[src/rtl/jk_cmd_driver_if.sv]
// rtl/jk_cmd_driver_if.sv - command handshake bundle between a command source and jk_cmd_driver
interface jk_cmd_driver_if #(
    parameter int CNT_W = 4
);
    logic             cmd_valid;
    logic             cmd_ready;
    logic [1:0]       cmd_op;
    logic [CNT_W-1:0] cmd_cnt;

    modport master (
        output cmd_valid,
        output cmd_op,
        output cmd_cnt,
        input  cmd_ready
    );

    modport slave (
        input  cmd_valid,
        input  cmd_op,
        input  cmd_cnt,
        output cmd_ready
    );
endinterface

[src/rtl/jk_cmd_driver.sv]
// rtl/jk_cmd_driver.sv - buffered hold/reset/set/toggle sequencer for a JK flop with q reference check
module jk_cmd_driver #(
    parameter int DEPTH = 4,
    parameter int CNT_W = 4
) (
    input  logic                     clock,
    input  logic                     reset,
    jk_cmd_driver_if.slave           cmd,
    output logic                     j,
    output logic                     k,
    input  logic                     q_in,
    input  logic                     qb_in,
    output logic                     busy,
    output logic [$clog2(DEPTH):0]   level,
    output logic                     exp_valid,
    output logic                     exp_q,
    output logic                     mismatch
);
    localparam int AW = $clog2(DEPTH);
    localparam logic [AW:0] FULL_LVL = (AW+1)'(DEPTH);

    typedef enum logic {S_IDLE, S_DRIVE} state_t;

    logic [CNT_W+1:0] mem [DEPTH];
    logic [AW-1:0]    wr_ptr, rd_ptr;
    logic [AW:0]      count;
    logic             full, empty, push, pop;
    logic [1:0]       head_op;
    logic [CNT_W-1:0] head_cnt;

    state_t           state, state_n;
    logic [CNT_W-1:0] rem, rem_n;
    logic             j_n, k_n;

    assign full          = (count == FULL_LVL);
    assign empty         = (count == '0);
    assign cmd.cmd_ready = !full;
    assign push          = cmd.cmd_valid && !full;
    assign head_op       = mem[rd_ptr][CNT_W+1:CNT_W];
    assign head_cnt      = mem[rd_ptr][CNT_W-1:0];
    assign level         = count;
    assign busy          = (state == S_DRIVE) || !empty;

    always_ff @(posedge clock) begin
        if (push) begin
            mem[wr_ptr] <= {cmd.cmd_op, cmd.cmd_cnt};
        end
    end

    // Pointers wrap naturally because DEPTH is a power of two.
    always_ff @(posedge clock) begin
        if (!reset) begin
            wr_ptr <= '0;
            rd_ptr <= '0;
            count  <= '0;
        end else begin
            if (push) wr_ptr <= wr_ptr + 1'b1;
            if (pop)  rd_ptr <= rd_ptr + 1'b1;
            case ({push, pop})
                2'b10:   count <= count + 1'b1;
                2'b01:   count <= count - 1'b1;
                default: count <= count;
            endcase
        end
    end

    always_ff @(posedge clock) begin
        if (!reset) begin
            state <= S_IDLE;
            rem   <= '0;
            j     <= 1'b0;
            k     <= 1'b0;
        end else begin
            state <= state_n;
            rem   <= rem_n;
            j     <= j_n;
            k     <= k_n;
        end
    end

    always_comb begin
        state_n = state;
        rem_n   = rem;
        j_n     = j;
        k_n     = k;
        pop     = 1'b0;
        if (state == S_DRIVE && rem > CNT_W'(1)) begin
            rem_n = rem - CNT_W'(1);
        end else begin
            // Idle, or the last drive cycle: fetch the next entry with no gap.
            state_n = S_IDLE;
            j_n     = 1'b0;
            k_n     = 1'b0;
            if (!empty) begin
                pop = 1'b1;
                if (head_cnt != '0) begin
                    state_n    = S_DRIVE;
                    rem_n      = head_cnt;
                    {j_n, k_n} = head_op;
                end
            end
        end
    end

    // Model advances on the same edge the flop samples j/k, so exp_q lines up with q_in.
    always_ff @(posedge clock) begin
        if (!reset) begin
            exp_valid <= 1'b0;
            exp_q     <= 1'b0;
            mismatch  <= 1'b0;
        end else begin
            if (exp_valid && ((q_in != exp_q) || (qb_in != !exp_q))) begin
                mismatch <= 1'b1;
            end
            case ({j, k})
                2'b01: begin
                    exp_q     <= 1'b0;
                    exp_valid <= 1'b1;
                end
                2'b10: begin
                    exp_q     <= 1'b1;
                    exp_valid <= 1'b1;
                end
                2'b11: begin
                    if (exp_valid) exp_q <= !exp_q;
                end
                default: begin
                end
            endcase
        end
    end
endmodule

[src/flat_wrapper.sv]
// flat-port wrapper written by rule: the top's interface ports become plain ports
module jk_cmd_driver_flat 
#(
    parameter int DEPTH = 4,
    parameter int CNT_W = 4
)
  (clock, reset, j, k, q_in, qb_in, busy, level, exp_valid, exp_q, mismatch, cmd_cmd_valid, cmd_cmd_op, cmd_cmd_cnt, cmd_cmd_ready);
  jk_cmd_driver_if #(.CNT_W(CNT_W)) cmd_i ();
  input  logic clock;
  input  logic reset;
  output logic j;
  output logic k;
  input  logic q_in;
  input  logic qb_in;
  output logic busy;
  output logic [$clog2(DEPTH):0] level;
  output logic exp_valid;
  output logic exp_q;
  output logic mismatch;
  input wire logic [$bits(cmd_i.cmd_valid)-1:0] cmd_cmd_valid;
  input wire logic [$bits(cmd_i.cmd_op)-1:0] cmd_cmd_op;
  input wire logic [$bits(cmd_i.cmd_cnt)-1:0] cmd_cmd_cnt;
  output wire logic [$bits(cmd_i.cmd_ready)-1:0] cmd_cmd_ready;
  assign cmd_i.cmd_valid = cmd_cmd_valid;
  assign cmd_i.cmd_op = cmd_cmd_op;
  assign cmd_i.cmd_cnt = cmd_cmd_cnt;
  assign cmd_cmd_ready = cmd_i.cmd_ready;
  jk_cmd_driver #(.DEPTH(DEPTH), .CNT_W(CNT_W)) u_core (.clock(clock), .reset(reset), .cmd(cmd_i), .j(j), .k(k), .q_in(q_in), .qb_in(qb_in), .busy(busy), .level(level), .exp_valid(exp_valid), .exp_q(exp_q), .mismatch(mismatch));
endmodule
[config.mk]
export PLATFORM = ihp-sg13g2
export DESIGN_NAME = jk_cmd_driver_flat
export DESIGN_NICKNAME = d
export VERILOG_FILES = /design/src/rtl/jk_cmd_driver_if.sv /design/src/rtl/jk_cmd_driver.sv /design/src/flat_wrapper.sv
export SDC_FILE = /design/constraint.sdc
export NUM_CORES = 1
export LEC_CHECK = 0
export BUFFER_PORTS_ARGS = -buffer_cell sg13g2_buf_2
export CAP_MARGIN = 15
export CORE_ASPECT_RATIO = 0.75
export CORE_MARGIN = 25
export CORE_UTILIZATION = 35
export CTS_BUF_LIST = sg13g2_buf_4 sg13g2_buf_8
export CTS_CLUSTER_SIZE = 7
export DETAILED_ROUTE_END_ITERATION = 7
export PLACE_DENSITY_LB_ADDON = 0.12
export SKIP_LAST_GASP = 1
export SYNTH_ARGS = -nofsm -noshare
export SYNTH_HDL_FRONTEND = slang
export SYNTH_SLANG_ARGS = --single-unit
[constraint.sdc]
create_clock -name clock -period 1.45 [get_ports clock]
set_input_delay 0.0725 -clock clock [delete_from_list [all_inputs] [get_ports clock]]
set_output_delay 0.0725 -clock clock [all_outputs]
set_load 0.03 [all_outputs]
==> results.json, run 1 <==
{
  "status": "complete, no violations",
  "p_per_area_nw_per_um2": 822,
  "clock_latency_ns": 0.23,
  "cts_hold_buffers": 0,
  "syn_inst": 167,
  "first_global_vias": 1485,
  "drive_above_1_share": 0.142,
  "core_area_um2": 10300,
  "tap_cells": 0,
  "antenna_found_initial": 0,
  "placed_area_um2": 4190,
  "fin_area_um2": 4350,
  "die-area_um2": 23700,
  "crit_cells": 5,
  "clockRootBuffer": "buf_4",
  "peakVddDrop_v": 0.0198,
  "dr.pass1.iters": 4,
  "numCtsBuffers": 9,
  "cts_buffer_depth": 2,
  "fanout_violations": 0,
  "ff2ff_setup_slack_ns": 0.16,
  "start_kind": "register",
  "slowest_delay_ns": 0.32,
  "antenna_cells": 0,
  "dpl.hpwl_um": 4570,
  "drt-total-wl_um": 5870,
  "grt_usage": 0.0363,
  "leakage_nw": 390,
  "r2r_end": "u_core.rem[2]",
  "ioPinCount": 21,
  "seq_area_frac_synth": 0.562,
  "place.port_buffers": 20,
  "maxSlewViolCount": 0,
  "worstPathRequired_ns": 1.55,
  "overflow": 0,
  "reg2reg_depth": 5,
  "crit_type": "reg -> reg",
  "path_max_fanout": 7,
  "worst_setup_path_end_kind": "register",
  "setup_ws_ns": 0.163,
  "crit_end": "u_core.rem[2]",
  "crit_family": "simple AND/OR/NAND/NOR gates",
  "fp.dieH_um": 140,
  "setup_tns_ns": 0,
  "ant_nets": 0,
  "cts_max_level": 3,
  "finalNonFillerCells": 246,
  "critPathArrivalTime_ns": 1.38,
  "synth_cell_types": 33,
  "worstHoldPathType": "in -> reg",
  "drv_cap": 0,
  "path_buf_inv": 0,
  "num_rows": 23,
  "hold_viol": 0,
  "initial_utilization": 0.363,
  "crit_path_cell_trace": "mux4_1 -> nor4_2 -> or2_1 -> nand4_1 -> o21ai_1",
  "cts_tree": "built",
  "place_congestion": 0.491,
  "yosys_most_used_dff": "dfrbpq_1",
  "grt_setup_unrepaired": "false",
  "dp_slack_ns": 0.178,
  "area_delta_synth_final_pct": 16.0,
  "clock_sinks": 43,
  "synth_area_um2": 3750,
  "cp_slowest_cell": "mux4_1",
  "grt_max_degree": 9,
  "finalNetCount": 254,
  "fmax_mhz": 777,
  "wire_per_inst_um": 23.9,
  "grt_pass1_wl_um": 9390,
  "ys_ff_latch": 43,
  "yosysWarnings": 1,
  "drt_iter0_drc": 57,
  "via_count": 1336,
  "fin_crit_sh": 0.887,
  "setup_viol": 0,
  "die_w_um": 169,
  "avgSynthCellArea_um2": 22.4,
  "nFillCells": 633,
  "relSlewSlack": 0.865,
  "dpl.cell_count": 232,
  "fin_crit_ns": 1.29,
  "tightest_slew_ns": 0.340,
  "clk_pin_slew_worst_paths_ns": 0.05,
  "power_mw": 3.57,
  "cts_setup_buffers": 0,
  "post_cts_resize_count": 0,
  "viasPerCell": 5.43,
  "skew_ns": 0.00440,
  "drc": 0
}
cells in the mapped netlist (3+ instances only):
master | count | share of area
dfrbpq_1 | 43 | 0.56
mux2_1 | 24 | 0.12
nor2_1 | 14 | 0.027
o21ai_1 | 10 | 0.024
inv_1 | 7 | 0.010
a21oi_1 | 6 | 0.015
mux4_1 | 6 | 0.061
nand3_1 | 6 | 0.015
nand4_1 | 5 | 0.015
xnor2_1 | 5 | 0.019
xor2_1 | 5 | 0.019
nand2_1 | 4 | 0.0077
a22oi_1 | 3 | 0.0087
nor3_2 | 3 | 0.013
worst min-delay path by stage:
stage                     from  cells after the start               end
2_1_floorplan   cmd_cmd_cnt[0]                      1  u_core.mem[0][0]
3_3_place_gp   u_core.mismatch                      2   u_core.mismatch
3_5_place_dp   u_core.mismatch                      2   u_core.mismatch
4_1_cts         cmd_cmd_cnt[2]                      2  u_core.mem[2][2]
5_1_grt          cmd_cmd_op[1]                      2  u_core.mem[1][5]
6_report        cmd_cmd_cnt[2]                      2  u_core.mem[2][2]
metal layers:
metal,vias up,global-route usage,wire (um)
Metal2,584,0.0814,3030
Metal5,-,0,0
Metal3,5,0.0653,2820
Metal1,747,-,-
Metal4,0,0,26
worst reg2reg max path: cells and delay by family, from the launching register on:
kind	cells	stage delay, ns
compound gates	1	0.06
mux	1	0.32
simple gates	3	0.47
flops	1	0.31
layout make-up:
cell class,instances,area (um^2),area share
multi-input combinational,109,1480,0.340
timing repair buffer,30,254,0.0584
clock buffer,9,131,0.0301
sequential,43,2110,0.485
inverter,7,38.1,0.00876
clock inverter,5,27.2,0.00626
tie,43,312,0.0718
through the flow:
stage,util,hold WS [ns]
CTS,0.422,0.0414
finish,0.422,0.0541
global route,0.422,0.0337
floorplan,-,0.202
detailed placement,0.406,0.281
global placement,0.406,0.280
cell families after synthesis:
logic type             after synthesis  share of synthesized area
AND/OR/NAND/NOR                     49                      0.127
other                                1                    0.00194
XOR/XNOR                            10                     0.0387
buffers and inverters               14                     0.0412
multiplexers                        30                      0.177
AO/OA/AOI/OAI                       20                     0.0513
flip-flops                          43                      0.562
power by group:
part / switching [mW] / total (mW) / internal (mW)
Combinational: 0.366 / 0.808 / 0.442
Sequential: 0.177 / 2.26 / 2.08
Clock: 0.270 / 0.509 / 0.238
Total: 0.813 / 3.57 / 2.76
cell usage in the layout, fill, tap and decap left out:
cell type   n
xnor2_1     5
nand2_1     4
nor2_1     14
o21ai_1    10
a21oi_1     6
nand2b_1    2
nor2b_1     2
or3_1       2
xor2_1      5
a22oi_1     3
and3_1      1
nor3_2      3
buf_2      20
nand4_1     5
tiehi      43
inv_1      12
and2_1      2
nor4_2      1
nor2_2      1
buf_4       9
or2_1       2
nand3_1     6
nor4_1      1
mux4_1      6
buf_1      10
mux2_1     24
nand3b_1    1
and3_2      1
a221oi_1    1
nor3_1      1
dfrbpq_1   43
sequential cells by signal, indices dropped and copies added (netlist names), named ones only:
| signal | count |
|---|---|
| u_core.mismatch | 1 |
| u_core.exp_q | 1 |
| u_core.j | 1 |
| u_core.rd_ptr | 2 |
| u_core.rem | 4 |
| u_core.level | 3 |
| u_core.mem | 24 |
| u_core.state | 1 |
| u_core.k | 1 |
| u_core.wr_ptr | 2 |
| u_core.exp_valid | 1 |
(Power assumes the default switching activity.)
==> inputs of run 2 (changes only) <==
--- a/config.mk
+++ b/config.mk
@@ -5,7 +5,7 @@
 export SDC_FILE = /design/constraint.sdc
 export NUM_CORES = 1
 export LEC_CHECK = 0
-export BUFFER_PORTS_ARGS = -buffer_cell sg13g2_buf_2
+export BUFFER_PORTS_ARGS = -buffer_cell sg13g2_buf_4
 export CAP_MARGIN = 15
 export CORE_ASPECT_RATIO = 0.75
 export CORE_MARGIN = 25
@@ -13,7 +13,6 @@
 export CTS_BUF_LIST = sg13g2_buf_4 sg13g2_buf_8
 export CTS_CLUSTER_SIZE = 7
 export DETAILED_ROUTE_END_ITERATION = 7
-export PLACE_DENSITY_LB_ADDON = 0.12
 export SKIP_LAST_GASP = 1
 export SYNTH_ARGS = -nofsm -noshare
 export SYNTH_HDL_FRONTEND = slang
==> run 2 against run 1 <==
  * Cell area rose by 2.0%
  * Largest power group unchanged
  * Fmax is 1.9% lower
  * Power up 1.3%
  * Register-to-register slack worse by 0.02 ns
  * Non-clock buffer count is 4 lower
  * First-iteration DRC count rose by 58%
  * Critical endpoint is now u_core.rem[1]
  * Critical path depth stayed put
==> results.json, run 2 (synthesis gave the netlist of run 1 again) <==
{
  "initial_utilization": 0.363,
  "fmax_mhz": 763,
  "min-delay-start": "cmd_cmd_cnt[2]",
  "grt_setup_unrepaired": "false",
  "via_count": 1317,
  "ant_nets": 0,
  "crit_type": "reg -> reg",
  "regArea_um2": 2110,
  "drv_cap": 0,
  "clockRootBuffer": "buf_4",
  "crit_path_cell_trace": "mux4_1 -> nor4_2 -> or2_1 -> nand4_1 -> o21ai_1",
  "wire_per_inst_um": 24.1,
  "p_per_area_nw_per_um2": 816,
  "slowest_delay_ns": 0.33,
  "clock_latency_ns": 0.23,
  "cts_tree": "built",
  "path_buf_inv": 0,
  "numCtsBuffers": 9,
  "min_delay_worst_endpoint": "u_core.mem[0][2]",
  "tap_cells": 0,
  "grt_usage": 0.0367,
  "cts_buffer_depth": 2,
  "place_congestion": 0.496,
  "fp.dieH_um": 140,
  "dpl.hpwl_um": 4470,
  "worstPathRequired_ns": 1.55,
  "ff2ff_setup_slack_ns": 0.14,
  "crit_family": "simple AND/OR/NAND/NOR gates",
  "drive_above_1_share": 0.145,
  "grt_pass1_wl_um": 9460,
  "hold_viol": 0,
  "maxSlewViolCount": 0,
  "multi_input_area_um2": 1480,
  "place.port_buffers": 20,
  "antenna_found_initial": 0,
  "relSlewSlack": 0.877,
  "worst_setup_path_end_kind": "register",
  "drt_iter0_drc": 90,
  "fin_crit_sh": 0.904,
  "num_rows": 23,
  "antenna_cells": 0,
  "drt-total-wl_um": 5840,
  "die-area_um2": 23700,
  "leakage_nw": 389,
  "largest_register_ffs": 24,
  "critPathArrivalTime_ns": 1.42,
  "setup_tns_ns": 0,
  "area_delta_synth_final_pct": 18.4,
  "post_cts_resize_count": 0,
  "skew_ns": 0.00537,
  "core_area_um2": 10300,
  "clk_pin_slew_worst_paths_ns": 0.05,
  "die_w_um": 169,
  "peakVddDrop_v": 0.00976,
  "reg2reg_depth": 5,
  "clock_sinks": 43,
  "worstHoldPathType": "in -> reg",
  "fanout_violations": 0,
  "viasPerCell": 5.44,
  "final_cell_mix": "43 x dfrbpq_1, 43 x tiehi, 29 x buf_4, 24 x mux2_1, 14 x nor2_1",
  "first_global_vias": 1422,
  "start_kind": "register",
  "cts_max_level": 3,
  "finalNetCount": 250,
  "status": "complete, no violations",
  "cp_slowest_cell": "mux4_1",
  "nFillCells": 617,
  "path_max_fanout": 7,
  "fin_area_um2": 4440,
  "tightest_slew_ns": 0.308,
  "top_register": "u_core.mem",
  "setup_viol": 0,
  "r2r_end": "u_core.rem[1]",
  "overflow": 0,
  "grt_max_degree": 9,
  "cts_setup_buffers": 0,
  "placed_area_um2": 4260,
  "fin_crit_ns": 1.31,
  "min_path_cells": 2,
  "cts_hold_buffers": 0,
  "drc": 0,
  "dr.pass1.iters": 4,
  "ioPinCount": 21
}
run 2: cell types whose count changed in the layout (fill, tap and decap cells not counted):
cell           change
buf_2             -20
buf_4             +20
buf_1              -5
dlygate4sd3_1      +1
run 2: area by class of cell:
class / instances / area share
clock buffers: 9 / 0.0294
clock inverters: 5 / 0.00613
inverters: 7 / 0.00859
multi-input cells: 109 / 0.333
flip-flops and latches: 43 / 0.475
tie cells: 43 / 0.0703
repair buffers: 26 / 0.0773
run 2: where the power goes:
group          internal [mW]  switching [mW]
combinational          0.470           0.365
clock                  0.238           0.276
sequential              2.08           0.191
run 2: metrics by stage:
| step | cells | hold WS [ns] | setup slack [ns] | total power [mW] | util |
|---|---|---|---|---|---|
| global placement | 227 | 0.260 | 0.170 | 3.11 | 0.413 |
| global route | 242 | 0.0159 | 0.0459 | 3.82 | 0.430 |
| floorplan | 209 | 0.202 | 0.196 | 2.95 | - |
| finish | 242 | 0.0381 | 0.139 | 3.62 | 0.430 |
| detailed placement | 227 | 0.263 | 0.138 | 3.13 | 0.413 |
| CTS | 241 | 0.00993 | 0.121 | 3.65 | 0.429 |
run 2: how the worst max path moves through the flow:
stage                               start                to  slack, ns  cells after the start
final                            register     u_core.rem[1]       0.14                      5
after global routing             register     u_core.rem[1]       0.05                      5
after CTS                        register     u_core.rem[1]       0.12                      5
after detailed placement         register     u_core.rem[1]       0.14                      5
after global placement           register     u_core.rem[1]       0.17                      5
after floorplan           u_core.level[0]  u_core.mem[1][0]       0.20                      5
run 2: layer usage:
metal   part of all wire  track usage  routed length, um
Metal5                 0            0                  0
Metal4            0.0039            0                 23
Metal3              0.47       0.0624               2760
Metal2              0.52       0.0871               3060
==> inputs of run 3 (changes only) <==
--- a/config.mk
+++ b/config.mk
@@ -10,7 +10,7 @@
 export CORE_ASPECT_RATIO = 0.75
 export CORE_MARGIN = 25
 export CORE_UTILIZATION = 35
-export CTS_BUF_LIST = sg13g2_buf_4 sg13g2_buf_8
+export CTS_BUF_LIST = sg13g2_buf_2
 export CTS_CLUSTER_SIZE = 7
 export DETAILED_ROUTE_END_ITERATION = 7
 export SKIP_LAST_GASP = 1
==> run 3 against run 2 <==
  * Count of clock-buffer cells in the layout unchanged
  * Die area unchanged
  * Sequential share of layout area down 0.52 points
  * Sequential power about the same
  * Setup slack worse by 0.0065 ns
  * Clock skew up 0.0077 ns
  * Largest cell class unchanged
==> results.json, run 3 (synthesis gave the netlist of run 1 again) <==
{
  "status": "complete, no violations",
  "setup_tns_ns": 0,
  "final_util": 0.435,
  "hold_viol": 0,
  "crit_type": "reg -> reg",
  "p_sw_frac": 0.234,
  "critPathArrivalTime_ns": 1.46,
  "relSlewSlack": 0.875,
  "slowest_delay_ns": 0.33,
  "largest_register_ffs": 24,
  "drt_iter0_drc": 95,
  "nFillCells": 615,
  "antenna_cells": 0,
  "wire_per_inst_um": 23.3,
  "tap_cells": 0,
  "wl_metal2_um": 2960,
  "wl_metal4_um": 30,
  "overflow": 0,
  "core_area_um2": 10300,
  "skew_ns": 0.0131,
  "clockRootBuffer": "buf_2",
  "die_w_um": 169,
  "place_congestion": 0.496,
  "p_seq_frac": 0.645,
  "clk_pin_slew_worst_paths_ns": 0.08,
  "num_rows": 23,
  "drc": 0,
  "fanout_violations": 0,
  "dr.pass1.iters": 4,
  "drv_cap": 0,
  "start_kind": "register",
  "first_global_vias": 1433,
  "tightest_slew_ns": 0.314,
  "viasPerCell": 5.31,
  "via_count": 1318,
  "wl_metal3_um": 2800,
  "grt_setup_unrepaired": "false",
  "setup_viol": 0,
  "finalNetCount": 256,
  "ant_nets": 0,
  "worstPathRequired_ns": 1.59,
  "fin_crit_sh": 0.909,
  "top_register": "u_core.mem",
  "area_delta_synth_final_pct": 19.7,
  "cts_max_level": 3,
  "fmax_mhz": 759,
  "place.port_buffers": 20,
  "clkPwrFrac": 0.113,
  "switchingPower_mw": 0.818,
  "drt-total-wl_um": 5790,
  "grt_pass1_wl_um": 9400,
  "clock_latency_ns": 0.26,
  "dpl.hpwl_um": 4470,
  "fp.dieH_um": 140,
  "peakVddDrop_v": 0.00971,
  "post_cts_resize_count": 0,
  "placed_area_um2": 4260,
  "ioPinCount": 21,
  "maxSlewViolCount": 0,
  "combPwrFrac": 0.241,
  "p_per_area_nw_per_um2": 780,
  "die-area_um2": 23700,
  "path_max_fanout": 7,
  "grt_max_degree": 9,
  "leakage_nw": 386,
  "intPower_mw": 2.68,
  "worst_setup_path_end_kind": "register",
  "drive_above_1_share": 0.141,
  "final_cell_mix": "43 x dfrbpq_1, 43 x tiehi, 24 x mux2_1, 20 x buf_4, 14 x nor2_1",
  "min-delay-start": "q_in",
  "cts_tree": "built",
  "cp_slowest_cell": "dfrbpq_1",
  "worstHoldPathType": "in -> reg",
  "cts_buffer_depth": 2,
  "whs_ns": 0.0716,
  "fin_area_um2": 4490,
  "fin_crit_ns": 1.32,
  "crit_path_cell_trace": "mux4_1 -> nor4_2 -> or2_1 -> nand4_1 -> o21ai_1",
  "antenna_found_initial": 0,
  "grt_usage": 0.0362,
  "numCtsBuffers": 9,
  "initial_utilization": 0.363,
  "clock_sinks": 43
}
run 3: power groups by stage:
stage / Clock (mW) / Combinational (mW) / Sequential, mW
after floorplan: 0 / 0.691 / 2.26
after global placement: 0 / 0.818 / 2.29
after detailed placement: 0 / 0.836 / 2.30
after CTS: 0.414 / 0.850 / 2.27
after global routing: 0.462 / 0.936 / 2.30
final: 0.397 / 0.844 / 2.26
run 3: what timing repair did:
item / 4_1_cts / 5_1_grt
setup buffers: 0 / 0
hold buffers: 5 / 2
endpoints found under the hold margin: 11 / 8
run 3: routing by layer:
layer,global-route usage,up-vias,part of all wire
Metal1,-,748,-
Metal2,0.0803,566,0.51
Metal3,0.0659,4,0.48
Metal4,0,0,0.0052
Metal5,0,-,0
run 3: critical path: cells and delay by family (launching register included):
kind / cells / cell delay, ns
multiplexers: 1 / 0.33
AO/OA/AOI/OAI: 1 / 0.06
flip-flops: 1 / 0.33
AND/OR/NAND/NOR: 3 / 0.47
run 3: path summary, 6_finish.rpt:
kind | cells past startpoint | endpoint | slack, ns
min reg2reg | 2 | u_core.mismatch | 0.30
max | 5 | u_core.rem[1] | 0.13
min | 4 | u_core.mismatch | 0.07
max reg2reg | 5 | u_core.rem[1] | 0.13
run 3: through the flow:
| step | std cells | worst slack (ns) | power [mW] |
|---|---|---|---|
| finish | 248 | 0.132 | 3.50 |
| detailed placement | 227 | 0.138 | 3.13 |
| floorplan | 209 | 0.196 | 2.95 |
| global route | 248 | 0.0316 | 3.69 |
| global placement | 227 | 0.170 | 3.11 |
| CTS | 246 | 0.112 | 3.53 |
run 3: area by class of cell:
type                       instances  area [um^2]  share of cell area
tie                               43          312              0.0696
timing repair buffer              32          441              0.0983
inverter                           7         38.1             0.00850
sequential                        43         2110               0.470
multi-input combinational        109         1480               0.330
clock inverter                     5         27.2             0.00607
clock buffer                       9         81.6              0.0182
